--- src/rtl/mem_arbiter_pkg.sv ---
// Shared types and constants for the IF/MEM memory arbiter: FSM states, me_len
// encodings and the stall request levels used by the stall controller.
package mem_arbiter_pkg;

    typedef enum logic [1:0] {
        MaStateIdle,
        MaStateRd,
        MaStateWr,
        MaStateDone
    } ma_state_e;

    localparam logic [1:0] MemLenByte = 2'd0;
    localparam logic [1:0] MemLenHalf = 2'd1;
    localparam logic [1:0] MemLenWord = 2'd3;

    localparam logic StallReq   = 1'b1;
    localparam logic NoStallReq = 1'b0;

    // Byte count for a MEM access; the illegal encoding 2 is treated as a word.
    function automatic logic [2:0] len_to_n(input logic [1:0] len);
        case (len)
            MemLenByte: len_to_n = 3'd1;
            MemLenHalf: len_to_n = 3'd2;
            MemLenWord: len_to_n = 3'd4;
            default:    len_to_n = 3'd4;
        endcase
    endfunction

endpackage

--- src/rtl/mem_arbiter_grant.sv ---
// Combinational winner select between IF and MEM requests.
// MEMCTRL_RR_EN selects round-robin on ties; otherwise MEM always wins.
module mem_grant (
    input  logic if_req,
    input  logic me_req,
    input  logic last_me,
    output logic gnt_me
);

`ifdef MEMCTRL_RR_EN
    // On a tie, serve whoever was not served by the last completed access.
    assign gnt_me = (if_req && me_req) ? !last_me : me_req;
`else
    logic unused_grant_in;
    assign unused_grant_in = if_req ^ last_me;
    assign gnt_me          = me_req;
`endif

endmodule

--- src/rtl/mem_arbiter.sv ---
// Single-port RAM arbiter between IF and MEM; serialises 1/2/4-byte accesses onto a byte-wide port.
// Define MEMCTRL_RR_EN for round-robin arbitration (default build: fixed priority, MEM over IF).
module mem_arbiter
    import mem_arbiter_pkg::*;
#(
    parameter int unsigned ADDR_W = 32
) (
    input  logic              clk,
    input  logic              rst,
    input  logic              if_req,
    input  logic [ADDR_W-1:0] if_addr,
    output logic              if_done,
    output logic [31:0]       if_data,
    input  logic              me_req,
    input  logic              me_we,
    input  logic [ADDR_W-1:0] me_addr,
    input  logic [1:0]        me_len,
    input  logic [31:0]       me_wdata,
    output logic              me_done,
    output logic [31:0]       me_rdata,
    output logic              if_stall_req,
    output logic              me_stall_req,
    output logic [ADDR_W-1:0] mem_a,
    output logic [7:0]        mem_dout,
    input  logic [7:0]        mem_din,
    output logic              mem_wr
);

    ma_state_e         state;
    logic [2:0]        cnt;
    logic [2:0]        n_bytes;
    logic              gnt;
    logic              last_me;
    logic [ADDR_W-1:0] base;
    logic [31:0]       wdata_q;
    logic [31:0]       rdata_q;

    logic              gnt_me;
    logic [ADDR_W-1:0] req_addr;
    logic [2:0]        cnt_nx;
    logic [1:0]        cap_idx;
    logic [31:0]       rd_next;

    mem_grant u_grant (
        .if_req  (if_req),
        .me_req  (me_req),
        .last_me (last_me),
        .gnt_me  (gnt_me)
    );

    assign req_addr = gnt_me ? me_addr : if_addr;
    assign cnt_nx   = cnt + 3'd1;
    // Byte returned this cycle belongs to the address driven at cnt-1 (cnt = 1..4).
    assign cap_idx  = cnt[1:0] - 2'd1;

    always_comb begin
        rd_next = rdata_q;
        if (state == MaStateRd && cnt != 3'd0) begin
            rd_next[{cap_idx, 3'b000} +: 8] = mem_din;
        end
    end

    assign if_stall_req = (if_req && !if_done) ? StallReq : NoStallReq;
    assign me_stall_req = (me_req && !me_done) ? StallReq : NoStallReq;

    // RAM-side outputs are registered one cycle ahead of the byte they address.
    always_ff @(posedge clk) begin
        if (rst) begin
            state    <= MaStateIdle;
            cnt      <= 3'd0;
            n_bytes  <= 3'd0;
            gnt      <= 1'b0;
            last_me  <= 1'b0;
            base     <= '0;
            wdata_q  <= '0;
            rdata_q  <= '0;
            if_done  <= 1'b0;
            me_done  <= 1'b0;
            if_data  <= '0;
            me_rdata <= '0;
            mem_a    <= '0;
            mem_dout <= '0;
            mem_wr   <= 1'b0;
        end else begin
            if_done  <= 1'b0;
            me_done  <= 1'b0;
            if_data  <= '0;
            me_rdata <= '0;
            unique case (state)
                MaStateIdle: begin
                    if (if_req || me_req) begin
                        gnt     <= gnt_me;
                        base    <= req_addr;
                        n_bytes <= gnt_me ? len_to_n(me_len) : 3'd4;
                        wdata_q <= me_wdata;
                        rdata_q <= '0;
                        cnt     <= 3'd0;
                        mem_a   <= req_addr;
                        if (gnt_me && me_we) begin
                            state    <= MaStateWr;
                            mem_wr   <= 1'b1;
                            mem_dout <= me_wdata[7:0];
                        end else begin
                            state <= MaStateRd;
                        end
                    end
                end
                MaStateRd: begin
                    rdata_q <= rd_next;
                    cnt     <= cnt_nx;
                    mem_a   <= (cnt_nx < n_bytes) ? base + ADDR_W'(cnt_nx) : '0;
                    if (cnt == n_bytes) begin
                        state <= MaStateDone;
                        if (gnt) begin
                            me_done  <= 1'b1;
                            me_rdata <= rd_next;
                        end else begin
                            if_done <= 1'b1;
                            if_data <= rd_next;
                        end
                    end
                end
                MaStateWr: begin
                    cnt <= cnt_nx;
                    if (cnt_nx == n_bytes) begin
                        state    <= MaStateDone;
                        me_done  <= 1'b1;
                        mem_a    <= '0;
                        mem_dout <= '0;
                        mem_wr   <= 1'b0;
                    end else begin
                        mem_a    <= base + ADDR_W'(cnt_nx);
                        mem_dout <= wdata_q[{cnt_nx[1:0], 3'b000} +: 8];
                    end
                end
                MaStateDone: begin
                    state   <= MaStateIdle;
                    last_me <= gnt;
                end
                default: state <= MaStateIdle;
            endcase
        end
    end

endmodule

--- config.mk ---
export PLATFORM = ihp-sg13g2
export DESIGN_NAME = mem_arbiter
export DESIGN_NICKNAME = d
export VERILOG_FILES = /design/src/rtl/mem_arbiter_pkg.sv /design/src/rtl/mem_arbiter_grant.sv /design/src/rtl/mem_arbiter.sv
export SDC_FILE = /design/constraint.sdc
export NUM_CORES = 1
export LEC_CHECK = 0
export ABC_AREA = 1
export BUFFER_PORTS_ARGS = -buffer_cell sg13g2_buf_4
export CORE_ASPECT_RATIO = 1.5
export CORE_MARGIN = 24
export CORE_UTILIZATION = 51
export CTS_CLUSTER_DIAMETER = 60
export DETAILED_ROUTE_END_ITERATION = 6
export PLACE_DENSITY_LB_ADDON = 0.25
export SYNTH_ARGS = -nofsm -noshare
export SYNTH_HDL_FRONTEND = slang
export SYNTH_SLANG_ARGS = --single-unit
--- constraint.sdc ---
create_clock -name clk -period 3.12 [get_ports clk]
set_clock_uncertainty 0.2 [all_clocks]
set_input_delay 0.624 -clock clk [delete_from_list [all_inputs] [get_ports clk]]
set_output_delay 0.624 -clock clk [all_outputs]
set_load 0.02 [all_outputs]
---- Word-level counts from Yosys, hierarchy flattened ----
Cells that the tools add are included.
Widths: inputs -> output; s select.
word-level totals
  memories ................................ 0
  input port bits ......................... 111
  latch bits .............................. 0
  RAM bits ................................ 0
  flip-flop bits (word level) ............. 212
  ROM bits ................................ 0
  logic and storage cells ................. 93
operators by class
  bitwise logic cells ..................... 3
  mux-type cells .......................... 33
  eq/ne operators ......................... 10
  divide/modulo/power cells ............... 0
  $mul .................................... 0
  magnitude comparators ................... 1
  reduce and logical (&&, ||, !) cells .... 25
  shift-type cells ........................ 3
  $add $sub $neg .......................... 4
operator list
  operator                number
  $mux 32                 6
  $pmux 32 s3             1
  $pmux 32 s2             1
  $add 32x3->32           1
  $bwmux 32               1
  $shift 8x7->32 const A  1
  $shiftx 32x6->8         1
  $shiftx 8x7->32         1
  $mux 8                  3
  $pmux 8 s2              1
  $pmux 3 s2              2
  $mux 1                  9
  $mux 2                  4
  $pmux 2 s4              1
  $reduce_and 2->1        4
  $reduce_or 4->1         2
  $neg 5->7               1
  $eq 3x3->1              2
  $mux 3                  2
  $ne 2x2->1 const B      3
  $reduce_and 3->1        2
  $reduce_bool 2->1       3
  $reduce_bool 3->1       2
  $eq 2x1->1 const B      2
  14 further kinds        23

---- Depth between registers and ports, before layout ----
Gate-level depths: netlist of the first run.
  depth in word-level cells ............... 6
  mapped depth ............................ 19
  gate-level depth less buffers ........... 17

---- Cells and area by module ----
A second synthesis of the first run with hierarchy kept.
unflattened totals
  cell total of the unflattened synthesis .. 1231
  area, all modules ....................... 18698.1 um2
modules (own cells, without submodules)
  module       times used  sequential area each (um2)  area each (um2)  cells each
  mem_arbiter  1           10434.6                     18690.9          1230
  mem_grant    1           0.0                         7.3              1

---- Worst setup path after synthesis of the first run ----
OpenSTA, ideal clock, no wires.
  path type ............................... register to register
  from .................................... reg cnt[1]
  to ...................................... reg mem_a[25]
  stages on the path, launching flop included .. 19
  period minus slack after synthesis ...... 2.396 ns
  library setup time ...................... 0.122 ns
  data arrival time ....................... 2.074 ns
  slack ................................... 0.724 ns
  data required time ...................... 2.798 ns
  cells stage by stage .................... dfrbpq_1 -> buf_16 -> nand2_2 -> xor2_1 -> inv_2 -> nand2_2 -> nand2_2 -> nand4_1 -> nor3_2 -> nand4_1 -> nor3_2 -> nand3_1 -> nor2_2 -> nand2_2 -> nor2_2 -> nand4_1 -> nand2_1 -> nand3b_1 -> a21oi_2
between the ends
  word-level cells in the longest chain between the ends .. 4
ends and longest elaborated chain
  item                                         RTL line                                RTL
  from (decl)                                  mem_arbiter.sv:30                       logic [2:0] cnt;
  from (signal assigned)                       mem_arbiter.sv:110                      cnt <= cnt_nx;
  from (signal assigned)                       mem_arbiter.sv:124                      cnt <= cnt_nx;
  $add 3x1->3 (*)                              mem_arbiter.sv:52                       assign cnt_nx = cnt + 3'd1;
  $add 32x3->32, or another cell as far along  mem_arbiter.sv:111, mem_arbiter.sv:132
  $mux 32, on equally long branches            mem_arbiter.sv:125, mem_arbiter.sv:111
  $pmux 32 s3 (*)                              mem_arbiter.sv:89                       unique case (state)
  to (signal assigned)                         mem_arbiter.sv:98                       mem_a <= req_addr;
  to (signal assigned)                         mem_arbiter.sv:111                      mem_a <= (cnt_nx < n_bytes) ? base + ADDR_W'(cnt_nx) : '0;
  to (signal assigned)                         mem_arbiter.sv:132                      mem_a <= base + ADDR_W'(cnt_nx);
  to (decl)                                    mem_arbiter.sv:23                       output logic [ADDR_W-1:0] mem_a,
Mark *: on every way between the ends. The rest lies on a longest branch, timed or not.
A chain may end at the register's enable or synchronous reset.

---- Worst setup path in the final report of the first run ----
  from .................................... reg cnt[0]
  to ...................................... reg mem_a[30]
The elaborated chain is that of the path after synthesis.

==> results of run 1 <==
==> through the flow <==
stage                     instances  worst slack [ns]  utilization, %  hold slack, ns  cell area, um2
after global routing           1648            0.0724            70.1           0.104           24600
after detailed placement       1613             0.339            66.1          0.0794           23200
after global placement         1613             0.435            66.1          0.0763           23200
after floorplan                1363             0.724               -          0.0662           19800
final                          1648             0.298            70.1          0.0876           24600
after CTS                      1648             0.332            70.1          0.0875           24600
==> registers in the layout, summed over array words and instances (netlist names) <==
| signal | count |
|---|---|
| state | 2 |
| mem_dout | 8 |
| wdata_q | 32 |
| n_bytes | 3 |
| gnt | 1 |
| if_data | 32 |
| if_done | 1 |
| mem_wr | 1 |
| me_rdata | 32 |
| base | 32 |
| rdata_q | 32 |
| me_done | 1 |
| mem_a | 32 |
| cnt | 3 |
==> routing by layer <==
layer	vias to the layer above	global-route usage [%]	routed length, um
Metal4	2	0.211	1530
Metal5	-	0	9
Metal3	223	13.6	17000
Metal1	4765	-	-
Metal2	4023	25.2	22400
==> cells in the mapped netlist, types with 5 or more instances <==
master    count
dfrbpq_1    212
nor2_1      189
a21oi_1     174
o21ai_1     107
inv_1       100
nand2_1      81
buf_1        74
nand2b_1     69
a21o_1       39
nand3_1      33
a22oi_1      28
xnor2_1       5
==> power by group through the flow <==
stage / combinational, mW / clock (mW) / sequential (mW)
2_1_floorplan: 1.11 / 0 / 4.71
3_3_place_gp: 1.93 / 0 / 4.65
3_5_place_dp: 1.96 / 0 / 4.66
4_1_cts: 1.98 / 2.20 / 4.64
5_1_grt: 2.19 / 2.29 / 4.67
6_report: 1.98 / 2.17 / 4.63
==> critical path: stages (launching register included) <==
cell      delay [ns]
dfrbpq_1        0.26
nand2_2         0.10
xor2_1          0.13
inv_2           0.07
nand2_2         0.06
nand2_2         0.05
nand4_1         0.22
nor3_2          0.19
nand4_1         0.17
nor3_2          0.13
nand3_1         0.21
nor3_2          0.16
nand3_1         0.27
nor3_2          0.17
nand2_1         0.11
nand2_1         0.05
nand3_1         0.07
a21oi_1         0.08
==> cell families after synthesis <==
logic type | share of synthesized area [%]
AOI/OAI and AO/OA | 18.8
xor gates and xnor gates | 0.555
buffers and inverters | 6.38
DFF | 56.8
other | 0.0397
and+or+nand+nor | 17.5
==> final timing paths <==
kind	start	to	slack (ns)	depth (start not counted)
worst max-delay path	cnt[0]	mem_a[30]	0.30	17
worst min-delay path	wdata_q[21]	wdata_q[21]	0.09	2
worst max register to register	cnt[0]	mem_a[30]	0.30	17
worst min register to register	wdata_q[21]	wdata_q[21]	0.09	2
==> layout make-up <==
type / count / area share, %
inverter: 101 / 2.24
tie: 212 / 6.26
multi-input combinational: 761 / 27.4
clock buffer: 33 / 5.65
timing repair buffer: 327 / 16.1
sequential: 212 / 42.2
clock inverter: 2 / 0.0590
==> results.sh, run 1 <==
export IMPL_area_delta_synth_final_pct=34.3
export IMPL_via_per_inst=5.47
export IMPL_dp_hpwl_um=33000
export IMPL_initial_core_util_pct=52.2
export IMPL_fin_crit_ns=2.82
export IMPL_gp_congestion=0.563
export IMPL_grt_pass1_wl_um=62500
export IMPL_power_mw=8.79
export IMPL_rsz0062_at_grt="false"
export IMPL_cts_sinks=212
export IMPL_wl_per_cell_um=24.8
export IMPL_min_period_over_period_pct=90.4
export IMPL_die_area_um2=56700
export IMPL_netlist_area_um2=18300
export IMPL_multiInputGateArea_um2=6740
export IMPL_grt_max_degree=9
export IMPL_clock_fmax_mhz=354
export IMPL_nets=1758
export IMPL_diodes=0
export IMPL_grt_pass1_vias=8881
export IMPL_maxSlewViolCount=0
export IMPL_io_pins=220
export IMPL_postCtsSetupRepairBufs=0
export IMPL_cp_end_kind="flop"
export IMPL_synth_ff_type="dfrbpq_1"
export IMPL_max_slew_margin_pct=82.7
export IMPL_regArea_um2=10400
export IMPL_drc=0
export IMPL_drv_fanout=0
export IMPL_hold_path_class="reg -> reg"
export IMPL_synthDistinctLibCells=29
export IMPL_yosysWarnings=1
export IMPL_yosys_register_bits=212
export IMPL_finalHoldViolCount=0
export IMPL_p_clk_share_pct=24.7
export IMPL_n_fill_cell=1678
export IMPL_numCtsBuffers=32
export IMPL_holdBufCountCts=0
export IMPL_clockRootBuffer="buf_8"
export IMPL_outcome="complete, no violations"
export IMPL_cp_max_fo=8
export IMPL_setup_viol=0
export IMPL_swShare_pct=25.2
export IMPL_syn_inst=1152
export IMPL_combPwrFrac_pct=22.5
export IMPL_port_buffers=219
export IMPL_critPathArrivalTime_ns=2.79
export IMPL_leakagePower_nw=814
export IMPL_synth_seq_area_share_pct=56.8
export IMPL_critPathLaunchType="flop"
export IMPL_power_density_nw_per_um2=357
export IMPL_tightest_slew_ns=0.435
export IMPL_layout_common_cells="buf_4, dfrbpq_1, tiehi"
export IMPL_synth_top_cell_area_share_pct=56.8
export IMPL_routed_wl_um=40900
export IMPL_cts_resized=0
export IMPL_drive_gt1_share_pct=16.4
export IMPL_htree_num_levels=2
export IMPL_vias=9013
export IMPL_syn_area_per_cell_um2=15.9
export IMPL_layout_commonest_cell="buf_4"
export IMPL_rows=60
export IMPL_drv_cap=0
export IMPL_path_class="reg -> reg"
export IMPL_clock_latency_ns=0.29
export IMPL_clk_pin_slew_ns=0.03
export IMPL_tritoncts="done"
export IMPL_dieWidth_um=203
export IMPL_yosys_area_top_type="dfrbpq_1"
export IMPL_power_switching_mw=2.21
export IMPL_synth_area_leaders="dfrbpq_1, a21oi_1, nor2_1, o21ai_1, nand2b_1"
export IMPL_antenna_found_initial=0
export IMPL_die_y_um=280
export IMPL_grt_usage_pct=9.39
export IMPL_core_um2=35100
export IMPL_drt_iter0_drc=538
export IMPL_internal_power_mw=6.57
export IMPL_setup_tns_ns=0
export IMPL_ir_drop_mv=6.88
export IMPL_tapcell_inserted=0
export IMPL_cts_buffer_depth=3
export IMPL_firstDrtPassIters=5
export IMPL_pwr_share_seq_pct=52.7
export IMPL_ant_nets=0
export IMPL_required_ns=3.09
export IMPL_gr_total_overflow=0
Power figures use the tool's default switching activity.
==> run 2: changes to the inputs <==
Settings changed: RECOVER_POWER set to 25.
==> run 2 against run 1 <==
Flip-flop and latch count did not move. Power is 0.47% lower. Routed wire length barely moved. Non-clock buffer count unchanged. Highest routed layer unchanged.
==> results.sh, run 2 (synthesis gave the netlist of run 1 again) <==
export IMPL_die_area_um2=56700
export IMPL_io_pins=220
export IMPL_path_class="reg -> reg"
export IMPL_setup_viol=0
export IMPL_die_y_um=280
export IMPL_drive_gt1_share_pct=11.7
export IMPL_pwr_share_seq_pct=53.0
export IMPL_finalHoldViolCount=0
export IMPL_setup_tns_ns=0
export IMPL_r2r_start="cnt[0]"
export IMPL_htree_num_levels=2
export IMPL_required_ns=3.09
export IMPL_cts_buffer_depth=3
export IMPL_routed_wl_um=40900
export IMPL_hold_path_class="reg -> reg"
export IMPL_numCtsBuffers=32
export IMPL_port_buffers=219
export IMPL_dpl_cell_area_um2=23200
export IMPL_dp_hpwl_um=33000
export IMPL_firstDrtPassIters=5
export IMPL_grt_pass1_vias=8881
export IMPL_ir_drop_mv=6.87
export IMPL_antenna_found_initial=0
export IMPL_crit_top_cell="nor3_2"
export IMPL_clockRootBuffer="buf_8"
export IMPL_worstPathCellList="nand2_2 > xor2_1 > inv_2 > nand2_2 > nand2_2 > nand4_1 > nor3_2 > nand4_1 > nor3_2 > nand3_1 > nor3_2 > nand3_1 > nor3_2 > nand2_1 > nand2_1 > nand3_1 > a21oi_1"
export IMPL_drv_fanout=0
export IMPL_ant_nets=0
export IMPL_slowest_delay_ns=0.27
export IMPL_hp_start="wdata_q[1]"
export IMPL_rsz0062_at_grt="false"
export IMPL_core_um2=35100
export IMPL_grt_usage_pct=9.39
export IMPL_leakagePower_nw=825
export IMPL_p_clk_share_pct=24.9
export IMPL_clock_latency_ns=0.29
export IMPL_clock_fmax_mhz=355
export IMPL_tritoncts="done"
export IMPL_crit_path_start="cnt[0]"
export IMPL_nets=1758
export IMPL_area_delta_synth_final_pct=31.2
export IMPL_power_switching_mw=2.21
export IMPL_swShare_pct=25.3
export IMPL_gr_total_overflow=0
export IMPL_holdBufCountCts=0
export IMPL_via_per_inst=5.48
export IMPL_cts_sinks=212
export IMPL_vias=9038
export IMPL_postCtsSetupRepairBufs=0
export IMPL_diodes=0
export IMPL_drc=0
export IMPL_wl_per_cell_um=24.8
export IMPL_grt_pass1_wl_um=62500
export IMPL_cp_end_kind="flop"
export IMPL_tightest_slew_ns=0.436
export IMPL_layout_common_cells="dfrbpq_1, tiehi, nor2_1"
export IMPL_cp_top_family="simple AND/OR/NAND/NOR gates"
export IMPL_power_density_nw_per_um2=364
export IMPL_drt_iter0_drc=560
export IMPL_dr_wl_metal3_um=17000
export IMPL_drt_metal2_wl_um=22300
export IMPL_grt_max_degree=9
export IMPL_initial_core_util_pct=52.2
export IMPL_critPathLaunchType="flop"
export IMPL_internal_power_mw=6.53
export IMPL_outcome="complete, no violations"
export IMPL_drv_cap=0
export IMPL_min_period_over_period_pct=90.3
export IMPL_tapcell_inserted=0
export IMPL_final_cell_area_um2=24000
export IMPL_critPathArrivalTime_ns=2.79
export IMPL_clk_pin_slew_ns=0.03
export IMPL_max_slew_margin_pct=82.6
export IMPL_cp_max_fo=8
export IMPL_fin_crit_ns=2.82
export IMPL_cp_num_buf_inv=1
export IMPL_dieWidth_um=203
export IMPL_cts_resized=0
export IMPL_combPwrFrac_pct=22.2
export IMPL_rows=60
export IMPL_maxSlewViolCount=0
export IMPL_wl_metal4_um=1630
export IMPL_gp_congestion=0.563
export IMPL_slowest_stage="nand3_1"
==> run 2: cell count changes in the layout (fill, tap and decap cells not counted) <==
| cell | previous run | this run |
|---|---|---|
| buf_4 | 219 | 141 |
| buf_1 | 107 | 185 |
==> run 2: power groups by stage <==
stage / logic (mW) / registers [mW] / clock network (mW)
2_1_floorplan: 1.11 / 4.71 / 0
3_3_place_gp: 1.93 / 4.65 / 0
3_5_place_dp: 1.96 / 4.66 / 0
4_1_cts: 1.98 / 4.64 / 2.20
5_1_grt: 2.15 / 4.67 / 2.29
6_report: 1.94 / 4.63 / 2.18
==> run 2: metrics by stage <==
stage | setup WS, ns | std cells | power, mW | hold slack, ns | util, %
after floorplan | 0.724 | 1363 | 5.82 | 0.0662 | -
after global placement | 0.435 | 1613 | 6.58 | 0.0763 | 66.1
after detailed placement | 0.339 | 1613 | 6.63 | 0.0794 | 66.1
after CTS | 0.332 | 1648 | 8.81 | 0.0875 | 70.1
after global routing | 0.0724 | 1648 | 9.11 | 0.104 | 68.5
final | 0.304 | 1648 | 8.75 | 0.0881 | 68.5
==> run 2: cell type report <==
class / instances / area [um2]
clock inverter: 2 / 14.5
multi-input combinational: 761 / 6740
timing repair buffer: 327 / 3400
fill: 1746 / 11000
clock buffer: 33 / 1390
tie: 212 / 1540
inverter: 101 / 552
sequential: 212 / 10400
==> run 2: per-layer routing <==
| metal | GRT usage (%) | share of wire, % | up-vias |
|---|---|---|---|
| Metal5 | 0 | 0.037 | - |
| Metal4 | 0.211 | 4.0 | 4 |
| Metal1 | - | - | 4763 |
| Metal3 | 13.6 | 41 | 238 |
| Metal2 | 25.2 | 55 | 4033 |
==> run 2: worst reg2reg max path, delay by kind of cell (launching register included) <==
kind | cells | stage delay, ns
AND/OR/NAND/NOR | 14 | 1.96
AO/OA/AOI/OAI | 1 | 0.08
buffers and inverters | 1 | 0.07
XOR/XNOR | 1 | 0.13
flip-flops | 1 | 0.26
==> run 2: worst paths after layout <==
kind,endpoint,slack [ns],depth (start not counted)
setup / recovery,mem_a[30],0.30,17
hold / removal,wdata_q[1],0.09,2
setup reg to reg,mem_a[30],0.30,17
hold reg to reg,wdata_q[1],0.09,2
==> run 3: changes to the inputs <==
Settings changed: MAX_ROUTING_LAYER set to Metal4.
==> run 3 against run 2 <==
Core utilization is the same. Sequential share of layout area stayed put. Sequential power is essentially flat. Register-to-register slack worse by 0.03 ns. Routed wire length is 0.15% lower. Hold slack about the same. Non-clock buffer count is the same. Setup slack worse by 0.032 ns. Combinational power about the same. Clock power about the same. Via count decreased by 0.34%. Critical path type unchanged. Largest cell class unchanged.
==> results.sh, run 3 (synthesis gave the netlist of run 1 again) <==
export IMPL_io_pins=220
export IMPL_leakagePower_nw=825
export IMPL_drv_fanout=0
export IMPL_rows=60
export IMPL_setup_viol=0
export IMPL_utilization_pct=68.5
export IMPL_tritoncts="done"
export IMPL_numCtsBuffers=32
export IMPL_ir_drop_mv=6.90
export IMPL_die_y_um=280
export IMPL_critPathArrivalTime_ns=2.82
export IMPL_min_period_over_period_pct=91.3
export IMPL_cp_max_fo=8
export IMPL_tightest_slew_ns=0.443
export IMPL_drt_iter0_drc=532
export IMPL_nets=1758
export IMPL_htree_num_levels=2
export IMPL_dpl_cell_count=1613
export IMPL_cts_resized=0
export IMPL_die_area_um2=56700
export IMPL_gp_congestion=0.703
export IMPL_rsz0062_at_grt="false"
export IMPL_regArea_um2=10400
export IMPL_fin_crit_ns=2.85
export IMPL_max_slew_margin_pct=82.3
export IMPL_n_fill_cell=1746
export IMPL_grt_max_degree=9
export IMPL_routed_wl_um=40900
export IMPL_area_delta_synth_final_pct=31.2
export IMPL_drive_gt1_share_pct=11.7
export IMPL_antenna_found_initial=0
export IMPL_clock_latency_ns=0.29
export IMPL_clk_pin_slew_ns=0.03
export IMPL_grt_pass1_wl_um=62700
export IMPL_dp_slack_ns=0.339
export IMPL_clock_fmax_mhz=351
export IMPL_path_class="reg -> reg"
export IMPL_via_per_inst=5.47
export IMPL_grt_usage_pct=13.0
export IMPL_core_um2=35100
export IMPL_ant_nets=0
export IMPL_maxSlewViolCount=0
export IMPL_tapcell_inserted=0
export IMPL_layout_setup_ws_ns=0.272
export IMPL_critPathLaunchType="flop"
export IMPL_gr_total_overflow=0
export IMPL_finalHoldViolCount=0
export IMPL_cts_buffer_depth=3
export IMPL_hold_path_class="reg -> reg"
export IMPL_stdcell_count=1648
export IMPL_cts_sinks=212
export IMPL_grt_pass1_vias=8952
export IMPL_dp_hpwl_um=33000
export IMPL_required_ns=3.09
export IMPL_dieWidth_um=203
export IMPL_outcome="complete, no violations"
export IMPL_setup_tns_ns=0
export IMPL_drv_cap=0
export IMPL_drc=0
export IMPL_wl_metal4_um=1550
export IMPL_multiInputGateArea_um2=6740
export IMPL_dr_wl_metal3_um=16900
export IMPL_clockRootBuffer="buf_8"
export IMPL_power_density_nw_per_um2=364
export IMPL_cp_end_kind="flop"
export IMPL_initial_core_util_pct=52.2
export IMPL_layout_common_cells="dfrbpq_1, tiehi, nor2_1"
export IMPL_drt_metal2_wl_um=22500
export IMPL_firstDrtPassIters=5
export IMPL_wl_per_cell_um=24.8
export IMPL_holdBufCountCts=0
export IMPL_vias=9007
export IMPL_diodes=0
export IMPL_port_buffers=219
export IMPL_postCtsSetupRepairBufs=0
## run 3: cell counts in the layout (fill, tap and decap cells not counted)
No cell type changed its count.
## run 3: worst max-delay path, stage by stage (launching register included)
cell	delay, ns
dfrbpq_1	0.26
nand2_2	0.10
xor2_1	0.13
inv_2	0.07
nand2_2	0.06
nand2_2	0.05
nand4_1	0.22
nor3_2	0.19
nand4_1	0.17
nor3_2	0.12
nand3_1	0.20
nor3_2	0.18
nand3_1	0.29
nor3_2	0.18
nand2_1	0.11
nand2_1	0.05
nand3_1	0.07
a21oi_1	0.08
## run 3: metrics by stage
stage                     area [um2]  power (mW)  hold slack (ns)
after global placement         23200        6.58           0.0763
final                          24000        8.74           0.0878
after CTS                      24600        8.81           0.0875
after global routing           24000        9.11            0.104
after floorplan                19800        5.82           0.0662
after detailed placement       23200        6.63           0.0794
## run 3: per-layer routing
metal | track usage [%] | part of all wire (%)
Metal2 | 25.1 | 55
Metal3 | 13.6 | 41
Metal4 | 0.211 | 3.8
Metal5 | - | 0
## run 3: path summary, 6_finish.rpt
check	from	to	slack, ns	cells after the start
max	cnt[0]	mem_a[30]	0.27	17
min	wdata_q[21]	wdata_q[21]	0.09	2
max reg2reg	cnt[0]	mem_a[30]	0.27	17
min reg2reg	wdata_q[21]	wdata_q[21]	0.09	2
## run 3: power by group
part,internal (mW),switching [mW]
clock network,1.42,0.758
logic,0.697,1.24
registers,4.42,0.212
total,6.53,2.21
## run 3: cell type report
class / instances / share of cell area (%)
Clock buffer: 33 / 5.78
Sequential cell: 212 / 43.2
Clock inverter: 2 / 0.0604
Tie cell: 212 / 6.41
Inverter: 101 / 2.30
Multi-Input combinational cell: 761 / 28.1
Timing Repair Buffer: 327 / 14.1
